`src/rtl/param_access_ctrl.sv`:
```
// param_access_ctrl: command sequencer in front of the parameterised register/memory stage.
// It buffers read/write commands in a small FIFO and issues them one at a time as
// single-cycle strobes. On a read it waits for the stage's registered ready. Each command
// produces one response, and responses come back in command order.
//
// Ports:
//   clk, rst_n                 clock, asynchronous active-low reset
//   cmd_valid/cmd_ready        command stream handshake
//   cmd_write/addr/wdata       command type (1 = write), address, write payload
//   mem_write_en/read_en       downstream single-cycle strobes
//   mem_addr/mem_wdata         downstream address/data_in; they hold the last issued values
//   mem_rdata/mem_ready        downstream data_out and registered ready
//   rsp_valid/rsp_ready        response stream handshake
//   rsp_write/rdata/err        echoed type, read data (0 for writes), read timeout flag
//   busy                       FIFO non-empty or a command is in progress
//
// Optional feature: define PARAM_ACC_TIMEOUT_EN to abort a read that waits TIMEOUT_CYCLES
// cycles without mem_ready. The aborted read returns rsp_err=1 and rsp_rdata=0.
module param_access_ctrl #(
  parameter int unsigned DATA_WIDTH     = 8,
  parameter int unsigned ADDR_WIDTH     = 4,
  parameter int unsigned WDATA_WIDTH    = 100,
  parameter int unsigned FIFO_DEPTH     = 4,
  parameter int unsigned TIMEOUT_CYCLES = 16
) (
  input  logic                   clk,
  input  logic                   rst_n,
  input  logic                   cmd_valid,
  output logic                   cmd_ready,
  input  logic                   cmd_write,
  input  logic [ADDR_WIDTH-1:0]  cmd_addr,
  input  logic [WDATA_WIDTH-1:0] cmd_wdata,
  output logic                   mem_write_en,
  output logic                   mem_read_en,
  output logic [ADDR_WIDTH-1:0]  mem_addr,
  output logic [WDATA_WIDTH-1:0] mem_wdata,
  input  logic [DATA_WIDTH-1:0]  mem_rdata,
  input  logic                   mem_ready,
  output logic                   rsp_valid,
  input  logic                   rsp_ready,
  output logic                   rsp_write,
  output logic [DATA_WIDTH-1:0]  rsp_rdata,
  output logic                   rsp_err,
  output logic                   busy
);

  localparam int unsigned PtrW = (FIFO_DEPTH > 1) ? $clog2(FIFO_DEPTH) : 1;
  localparam int unsigned CntW = PtrW + 1;
  localparam int unsigned EntW = 1 + ADDR_WIDTH + WDATA_WIDTH;

  typedef enum logic [1:0] {StIdle, StIssue, StWait, StResp} state_e;

  state_e state_q, state_d;

  // Command FIFO
  logic [EntW-1:0] fifo_mem [FIFO_DEPTH];
  logic [PtrW-1:0] wr_ptr_q, rd_ptr_q;
  logic [CntW-1:0] count_q;
  logic            full, empty, push, pop;

  assign full      = (count_q == CntW'(FIFO_DEPTH));
  assign empty     = (count_q == '0);
  assign cmd_ready = !full;
  assign push      = cmd_valid && cmd_ready;

  always_ff @(posedge clk) begin
    if (push) begin
      fifo_mem[wr_ptr_q] <= {cmd_write, cmd_addr, cmd_wdata};
    end
  end

  always_ff @(posedge clk or negedge rst_n) begin
    if (!rst_n) begin
      wr_ptr_q <= '0;
      rd_ptr_q <= '0;
      count_q  <= '0;
    end else begin
      if (push) wr_ptr_q <= wr_ptr_q + PtrW'(1);
      if (pop)  rd_ptr_q <= rd_ptr_q + PtrW'(1);
      case ({push, pop})
        2'b10:   count_q <= count_q + CntW'(1);
        2'b01:   count_q <= count_q - CntW'(1);
        default: count_q <= count_q;
      endcase
    end
  end

  // Issue register. It also drives mem_addr/mem_wdata, so those hold the last issued command.
  logic                   issue_write_q;
  logic [ADDR_WIDTH-1:0]  issue_addr_q;
  logic [WDATA_WIDTH-1:0] issue_wdata_q;

  always_ff @(posedge clk or negedge rst_n) begin
    if (!rst_n) begin
      issue_write_q <= 1'b0;
      issue_addr_q  <= '0;
      issue_wdata_q <= '0;
    end else if (pop) begin
      {issue_write_q, issue_addr_q, issue_wdata_q} <= fifo_mem[rd_ptr_q];
    end
  end

  // Read completion: either data came back or the optional timeout fired.
  logic rd_capture;
  logic timeout;

  assign rd_capture = (state_q == StWait) && mem_ready;

`ifdef PARAM_ACC_TIMEOUT_EN
  localparam int unsigned TmoW = $clog2(TIMEOUT_CYCLES + 1);

  logic [TmoW-1:0] wait_cnt_q;
  logic            rsp_err_q;

  // wait_cnt_q counts the WAIT cycles already spent. The limit is therefore hit on the
  // TIMEOUT_CYCLES-th WAIT cycle, and mem_ready in that same cycle still wins.
  assign timeout = (state_q == StWait) && !mem_ready &&
                   (wait_cnt_q == TmoW'(TIMEOUT_CYCLES - 1));

  always_ff @(posedge clk or negedge rst_n) begin
    if (!rst_n) begin
      wait_cnt_q <= '0;
      rsp_err_q  <= 1'b0;
    end else begin
      if (state_q == StIssue) begin
        wait_cnt_q <= '0;
      end else if (state_q == StWait) begin
        wait_cnt_q <= wait_cnt_q + TmoW'(1);
      end
      if (state_q == StIssue || rd_capture) begin
        rsp_err_q <= 1'b0;
      end else if (timeout) begin
        rsp_err_q <= 1'b1;
      end
    end
  end

  assign rsp_err = rsp_err_q;
`else
  assign timeout = 1'b0;
  assign rsp_err = 1'b0;
`endif

  // FSM
  always_ff @(posedge clk or negedge rst_n) begin
    if (!rst_n) begin
      state_q <= StIdle;
    end else begin
      state_q <= state_d;
    end
  end

  always_comb begin
    state_d = state_q;
    pop     = 1'b0;
    case (state_q)
      StIdle: begin
        if (!empty) begin
          pop     = 1'b1;
          state_d = StIssue;
        end
      end
      StIssue: state_d = issue_write_q ? StResp : StWait;
      StWait:  if (rd_capture || timeout) state_d = StResp;
      StResp:  if (rsp_ready) state_d = StIdle;
      default: state_d = StIdle;
    endcase
  end

  // Response payload
  logic                  rsp_write_q;
  logic [DATA_WIDTH-1:0] rsp_rdata_q;

  always_ff @(posedge clk or negedge rst_n) begin
    if (!rst_n) begin
      rsp_write_q <= 1'b0;
      rsp_rdata_q <= '0;
    end else if (state_q == StIssue) begin
      rsp_write_q <= issue_write_q;
      if (issue_write_q) rsp_rdata_q <= '0;
    end else if (rd_capture) begin
      rsp_rdata_q <= mem_rdata;
    end else if (timeout) begin
      rsp_rdata_q <= '0;
    end
  end

  assign mem_write_en = (state_q == StIssue) && issue_write_q;
  assign mem_read_en  = (state_q == StIssue) && !issue_write_q;
  assign mem_addr     = issue_addr_q;
  assign mem_wdata    = issue_wdata_q;
  assign rsp_valid    = (state_q == StResp);
  assign rsp_write    = rsp_write_q;
  assign rsp_rdata    = rsp_rdata_q;
  assign busy         = !empty || (state_q != StIdle);

endmodule

```
`config.mk`:
```
export PLATFORM = asap7
export DESIGN_NAME = param_access_ctrl
export DESIGN_NICKNAME = d
export VERILOG_FILES = /design/src/rtl/param_access_ctrl.sv
export SDC_FILE = /design/constraint.sdc
export NUM_CORES = 1
export LEC_CHECK = 0
export BUFFER_PORTS_ARGS = -buffer_cell BUFx2_ASAP7_75t_R
export CAP_MARGIN = 20
export CORE_AREA = 1.2 1.2 29.3 29.5
export CORNER = TC
export DETAILED_ROUTE_END_ITERATION = 8
export DIE_AREA = 0 0 30.5 30.7
export GPL_TIMING_DRIVEN = 0
export HOLD_SLACK_MARGIN = 2.0
export PLACE_DENSITY = 0.67
export RECOVER_POWER = 25
export SETUP_SLACK_MARGIN = 40.0
export SYNTH_ARGS = -nofsm -noshare
export SYNTH_HDL_FRONTEND = slang
export SYNTH_SLANG_ARGS = --single-unit
export TNS_END_PERCENT = 5
```
`constraint.sdc`:
```
# times in ps, capacitances in fF
create_clock -name clk -period 290 [get_ports clk]
set_input_delay 58 -clock clk [delete_from_list [all_inputs] [get_ports clk]]
set_output_delay 58 -clock clk [all_outputs]
set_load 10 [all_outputs]
```
==> results of run 1 <==
-- cell usage in the layout (no fill, tap or decap), types with 28 or more instances in the layout --
cell type	n
BUFx6f	159
AO21x2	86
OA211x2	215
BUFx16f	28
BUFx3	69
BUFx12f	29
AND3x1	109
BUFx2	502
OR3x1	108
AOI21x1	106
NOR2x2	100
DFFHQNx1	420
INVx2	93
NAND2x1	210
INVx1	285
AO21x1	339
NOR2x1	117
DFFASRHQNx1	123
TIEHIx1	123
OA21x2	107
-- registers in the layout, indices dropped and copies added, names as in the netlist --
signal,cells
count_q,3
fifo_mem,420
issue_write_q,1
mem_addr,4
mem_wdata,100
rd_ptr_q,2
rsp_rdata,8
rsp_write,1
state_q,2
wr_ptr_q,2
-- power by group through the flow --
stage	Clock, mW	Combinational [mW]	Sequential (mW)
6_report	1.79	7.53	5.05
3_3_place_gp	0	6.53	5.01
5_1_grt	1.86	7.80	5.11
4_1_cts	1.80	7.32	5.03
2_1_floorplan	0	5.53	4.96
3_5_place_dp	0	6.60	5.02
-- cell families (layout without fill, tap and decap cells) --
family	count (synthesis)	in the layout
AO/OA/AOI/OAI	863	863
AND/OR/NAND/NOR	656	656
buffers and inverters	591	1201
flip-flops	543	543
XOR/XNOR	5	5
other	2	124
-- stage by stage --
stage | worst slack, ps | power [mW] | std cells | utilization, %
after floorplan | 36.9 | 10.5 | 2782 | -
after CTS | -49.1 | 14.1 | 3636 | 55.5
after detailed placement | -73.0 | 11.6 | 3279 | 48.7
final | -35.4 | 14.4 | 3653 | 56.1
after global placement | -70.9 | 11.5 | 3277 | 48.6
after global routing | -48.1 | 14.8 | 3653 | 56.1
-- layer usage --
metal	GRT usage (%)	up-vias	part of all wire (%)
M2	28.1	15000	38
M7	0	-	0
M5	2.32	2	3.2
M1	-	10000	-
M3	25.0	1687	49
M6	0	2	0
M4	2.18	239	9.3
-- critical path, stage by stage, from the launching register on --
cell,delay (ps)
DFFASRHQNx1,73
BUFx3,30
BUFx6f,17
BUFx6f,16
NAND2x2,17
OR2x2,25
BUFx6f,21
BUFx12f,21
BUFx12f,26
OR3x1,18
OA21x2,23
-- Yosys cell counts, drive strengths merged --
library cell	count
AND3	110
AO22	8
INV	377
NAND2	215
OA21	107
TIEHI	1
AO221	1
NOR2	217
TIELO	1
AO21	425
OA211	215
AND2	4
OR2	1
BUF	214
DFFASRHQN	123
OAI21	1
OR5	1
DFFHQN	420
XNOR2	5
AOI21	106
OR3	108
-- worst max-delay path by stage --
stage               start            end  slack [ps]  cells past startpoint
5_1_grt        state_q[0]   mem_write_en         -48                      4
4_1_cts        state_q[0]   mem_write_en         -49                      4
3_3_place_gp   state_q[0]   mem_wdata[9]         -71                      5
2_1_floorplan  state_q[0]    mem_addr[0]          37                      7
3_5_place_dp   state_q[0]  mem_wdata[10]         -73                      5
6_report       state_q[0]    mem_addr[3]         -35                     10
-- final cells by class --
| type | count | area (um^2) |
|---|---|---|
| Buffer | 214 | 23.6 |
| Clock buffer | 45 | 13.1 |
| Clock inverter | 11 | 1.44 |
| Fill cell | 4013 | 345 |
| Inverter | 377 | 17.9 |
| Multi-Input combinational cell | 1524 | 153 |
| Sequential cell | 543 | 169 |
| Tap cell | 261 | 7.61 |
| Tie cell | 124 | 5.42 |
| Timing Repair Buffer | 554 | 50.9 |
-- repair_timing --
item,in CTS,in global routing
gates resized for setup,482,184
gates cloned,4,0
endpoints found under the setup margin,648,657
pin swaps,17,22
setup buffers,16,12
hold buffers,281,5
endpoints found under the hold margin,457,5
==> out/results.ini, run 1 <==
[layout]
n_antenna_cell=0
final_nets=3486
fin_area_um2=442
syn_to_final_growth_pct=25.7
drive_gt1_share_pct=42.5

[pwr]
switching_share_pct=38.8
internal_power_mw=8.80
leakagePower_nw=377
clkPwrFrac_pct=12.5
power.density_mw_per_mm2=32600
p_comb_share_pct=52.4
switchingPower_mw=5.58
pwr-share-seq_pct=35.1
vdd_drop_max_mv=10.6

[yosys]
synth_top_area_cell=DFFHQNx1
synth_adder_area_share_pct=0
ys_types=29
syn_area_per_cell_um2=0.132
synthTopCellsByArea=DFFHQNx1, DFFASRHQNx1, AO21x1
yosysSeqAreaShare_pct=48.1
synth_top_cell_area_share_pct=34.8
netlist_instances=2660
synth_simple_gate_area_share_pct=16.4
synth_compound_area_share_pct=25.1
ys_ff_latch=543
synth_area_um2=352
yosys_warnings=1
synth-xor-area-share_pct=0.228
synth_comb_area_leader=compound AO/OA/AOI/OAI gates

[sta]
worst_slack_ps=-35.4
max_freq_ghz=3.07
rsz0062_at_grt=yes
period_share_pct=112
hold_viol=0
max_slew_margin_pct=16.7
worst_hold_slack_ps=7.01
setup_tns_ps=-5957
worst_pin_slew_ps=267
finalCriticalPeriod_ps=325
final_max_slew_viol_count=0
finClkSkew_ps=11.3
setup_viol=419

[cts]
clkTransAtPathRegs_ps=23
cts_max_level=1
cts_tree=built
root_buffer=BUFx8
clock_latency_ps=104
numCtsBuffers=30
clock_path_buffers=3
clock-sinks=543

[worst_setup_path]
crit_arrival_ps=405
worstPathMaxFanout=10
path_class=reg2reg
required_ps=370
startpoint_type=flip-flop
r2r_cells=10
r2r-start=state_q[0]
end_kind=flip-flop
r2r_setup_slack_ps=-35
r2r_end=mem_addr[3]

[routing]
drc_errors=0
drt_iter0_drc=624
wl_m3_um=4680
wl_m4_um=885
ant_nets=0
via_per_inst=7.38
first_pass_iters=4
vias=27000
drt-m2-wl_um=3680
post_drt_wl_per_cell_um=2.61
wl_um=9550

[global_route]
overflow=0
grt_max_degree=50
grt_pass1_wl_um=14000
grt_pass1_vias=24900
grt_usage_pct=11.9

[placement]
port_buffers=234
hpwl_um=6300
gp_congestion=0.587
placed_cell_area_um2=383

[min_path]
hp-class=in2reg
whs_endpoint=fifo_mem[2][80]
hp-start=cmd_wdata[80]
whs_path_depth=4

[floorplanning]
die_area_um2=936
coreArea_um2=787
start_util_pct=44.7
die_height_um=30.7
num_rows=104
die_w_um=30.5
ios=237

[outcome]
status=complete, but fails checks
violations=setup timing

[run]
drv_cap=0

Power figures use the tool's default switching activity.
==> run 2, diff against run 1 <==
Clock period 290 ps to 300 ps, I/O delays scaled along.
==> run 2 against run 1 <==
  * The run still ends with setup timing unresolved
  * Design area fell by 2.5%
  * Utilization down 1.4 points
  * Fmax down 1.1%
  * Die area is the same
  * Worst setup slack improved by 6.5 ps
  * Global-route usage fell by 0.32 points
  * Largest cell class unchanged
  * Clock power is 13% lower
  * Critical path depth down 3
  * Non-clock buffer count decreased by 51
  * Clock skew shrank 0.18 ps
  * Register-to-register slack improved by 7 ps
  * Clock-buffer cell count increased by 4
==> out/results.ini, run 2 (synthesis gave the netlist of run 1 again) <==
[outcome]
status=complete, but fails checks
violations=setup timing

[sta]
period_share_pct=110  ; -2.6 points
hold_viol=0  ; unchanged
worst_pin_slew_ps=283  ; +16.0 ps
rsz0062_at_grt=yes
worst_slack_ps=-28.9  ; +6.52 ps
max_freq_ghz=3.04  ; -1.1%
finClkSkew_ps=11.1  ; -0.176 ps
max_slew_margin_pct=11.6  ; -5.0 points
final_max_slew_viol_count=0  ; unchanged
finalCriticalPeriod_ps=329  ; +3.48 ps
worst_hold_slack_ps=7.09  ; +0.0836 ps
setup_viol=148  ; -65%

[worst_setup_path]
crit_chain=NAND2x1 -> OR2x2 -> BUFx3 -> BUFx6f -> BUFx6f -> OR3x1 -> OA21x2
path_class=reg2reg
worstPathMaxFanout=10  ; unchanged
required_ps=379  ; +10 ps
crit_top_cell=BUFx6f
crit_path_max_incr_delay_ps=74  ; about the same
crit_path_start=state_q[0]
end_kind=flip-flop
crit_path_top_delay_cell=DFFASRHQNx1
cp.buffers_inverters=3  ; -3
r2r-start=state_q[0]
crit_arrival_ps=408  ; +3 ps
startpoint_type=flip-flop
crit_family=simple AND/OR/NAND/NOR gates

[placement]
port_buffers=234  ; unchanged
hpwl_um=6300  ; about the same
placed_cells=3279  ; unchanged
gp_congestion=0.569  ; -3.0%

[floorplanning]
coreArea_um2=787  ; unchanged
die_area_um2=936  ; unchanged
die_height_um=30.7  ; unchanged
ios=237  ; unchanged
die_w_um=30.5  ; unchanged
num_rows=104  ; unchanged
start_util_pct=44.7  ; unchanged

[layout]
largest_reg_flops=420  ; unchanged
drive_gt1_share_pct=41.6  ; -0.90 points
n_antenna_cell=0  ; unchanged
final_cell_mix=BUFx2, DFFHQNx1, INVx1
layout_commonest_cell=BUFx2
regMostFlops=fifo_mem
final_nets=3435  ; -1.5%
syn_to_final_growth_pct=22.6
stdcell_count=3601  ; -1.4%

[cts]
cts_tree=built
clock_path_buffers=3  ; unchanged
numCtsBuffers=30  ; unchanged
clock_latency_ps=103  ; about the same
clock-sinks=543  ; unchanged
root_buffer=BUFx8
clkTransAtPathRegs_ps=21  ; -2 ps
cts_max_level=1  ; unchanged

[pwr]
vdd_drop_max_mv=10.4  ; -2.1%
switching_share_pct=39.6  ; +0.84 points
p_total_mw=13.4  ; -6.9%
leakagePower_nw=354  ; -6.0%
p_comb_share_pct=51.8  ; -0.6 points
power.density_mw_per_mm2=31100  ; -4.5%
clkPwrFrac_pct=11.6  ; -0.9 points
internal_power_mw=8.08  ; -8.2%
pwr-share-seq_pct=36.6  ; +1.5 points
switchingPower_mw=5.30  ; -4.9%

[routing]
first_pass_iters=4  ; unchanged
drc_errors=0  ; unchanged
via_per_inst=7.39  ; +0.13%
drt-m2-wl_um=3580  ; -2.5%
wl_m4_um=857  ; -3.2%
post_drt_wl_per_cell_um=2.58  ; -1.4%
vias=26600  ; -1.3%
wl_m3_um=4620  ; -1.4%
drt_iter0_drc=652  ; +4.5%
ant_nets=0  ; unchanged
wl_um=9280  ; -2.8%

[global_route]
grt_pass1_vias=24500  ; -1.6%
grt_pass1_wl_um=13700  ; -2.1%
grt_max_degree=54  ; +8.0%
overflow=0  ; unchanged
grt_usage_pct=11.6  ; -0.32 points

[run]
drv_cap=0  ; unchanged

[min_path]
hp-start=cmd_wdata[35]
hp-class=in2reg

run 2: cell count changes in the layout (fill, tap and decap cells not counted), sizes merged:
cell | before | now
CKINVDC | 2 | 1
BUF | 813 | 766
INV | 386 | 382
run 2: timing repair:
item / in CTS / in global routing
hold endpoints to repair: 452 / 8
setup endpoints to repair: 642 / 646
hold buffers: 256 / 4
gates resized for setup: 251 / 134
setup buffers: 7 / 0
pin swaps: 7 / 8
run 2: worst reg2reg max path: cells and delay by family (launching register included):
| family | cells | stage delay, ps |
|---|---|---|
| flops | 1 | 74 |
| simple gates | 3 | 118 |
| buf+inv | 3 | 90 |
| compound gates | 1 | 24 |
run 2: power by group through the flow:
stage | logic (mW) | clock network (mW) | registers, mW
2_1_floorplan | 5.32 | 0 | 4.79
3_3_place_gp | 6.27 | 0 | 4.84
3_5_place_dp | 6.34 | 0 | 4.86
4_1_cts | 6.79 | 1.56 | 4.89
5_1_grt | 7.18 | 1.62 | 4.96
6_report | 6.93 | 1.55 | 4.90
run 2: per-layer routing:
metal	up-vias	track usage [%]	share of wire (%)
M1	9907	-	-
M2	14900	27.4	39
M3	1648	24.7	50
M4	212	1.84	9.2
M5	0	1.84	2.4
M6	0	0	0
M7	-	0	0
run 2: final cells by class:
class                   count  area [um^2]
repair buffers            503         39.9
tie cells                 124         5.42
plain buffers             214         23.5
clock inverters             6        0.700
fillers                  4014          356
flip-flops and latches    543          169
multi-input cells        1524          156
well taps                 261         7.61
inverters                 377         16.9
clock buffers              49         11.5
run 2: final timing paths:
path | endpoint | slack (ps) | cells past startpoint
worst max register to register | mem_wdata[1] | -29 | 7
min in group asynchronous | mem_wdata[87] | 27 | 4
worst min register to register | fifo_mem[2][49] | 65 | 2
max in group asynchronous | mem_wdata[32] | 165 | 4
worst max-delay path | mem_wdata[1] | -29 | 7
worst min-delay path | fifo_mem[2][35] | 7 | 4
run 2: metrics by stage:
step	setup TNS, ps	util [%]	setup WS (ps)	cell area [um^2]
floorplan	0	-	40.4	357
global placement	-3581	48.5	-61.2	382
detailed placement	-3726	48.6	-65.5	382
CTS	-903	54.4	-32.7	428
global route	-2174	54.8	-38.1	431
finish	-1594	54.8	-28.9	431
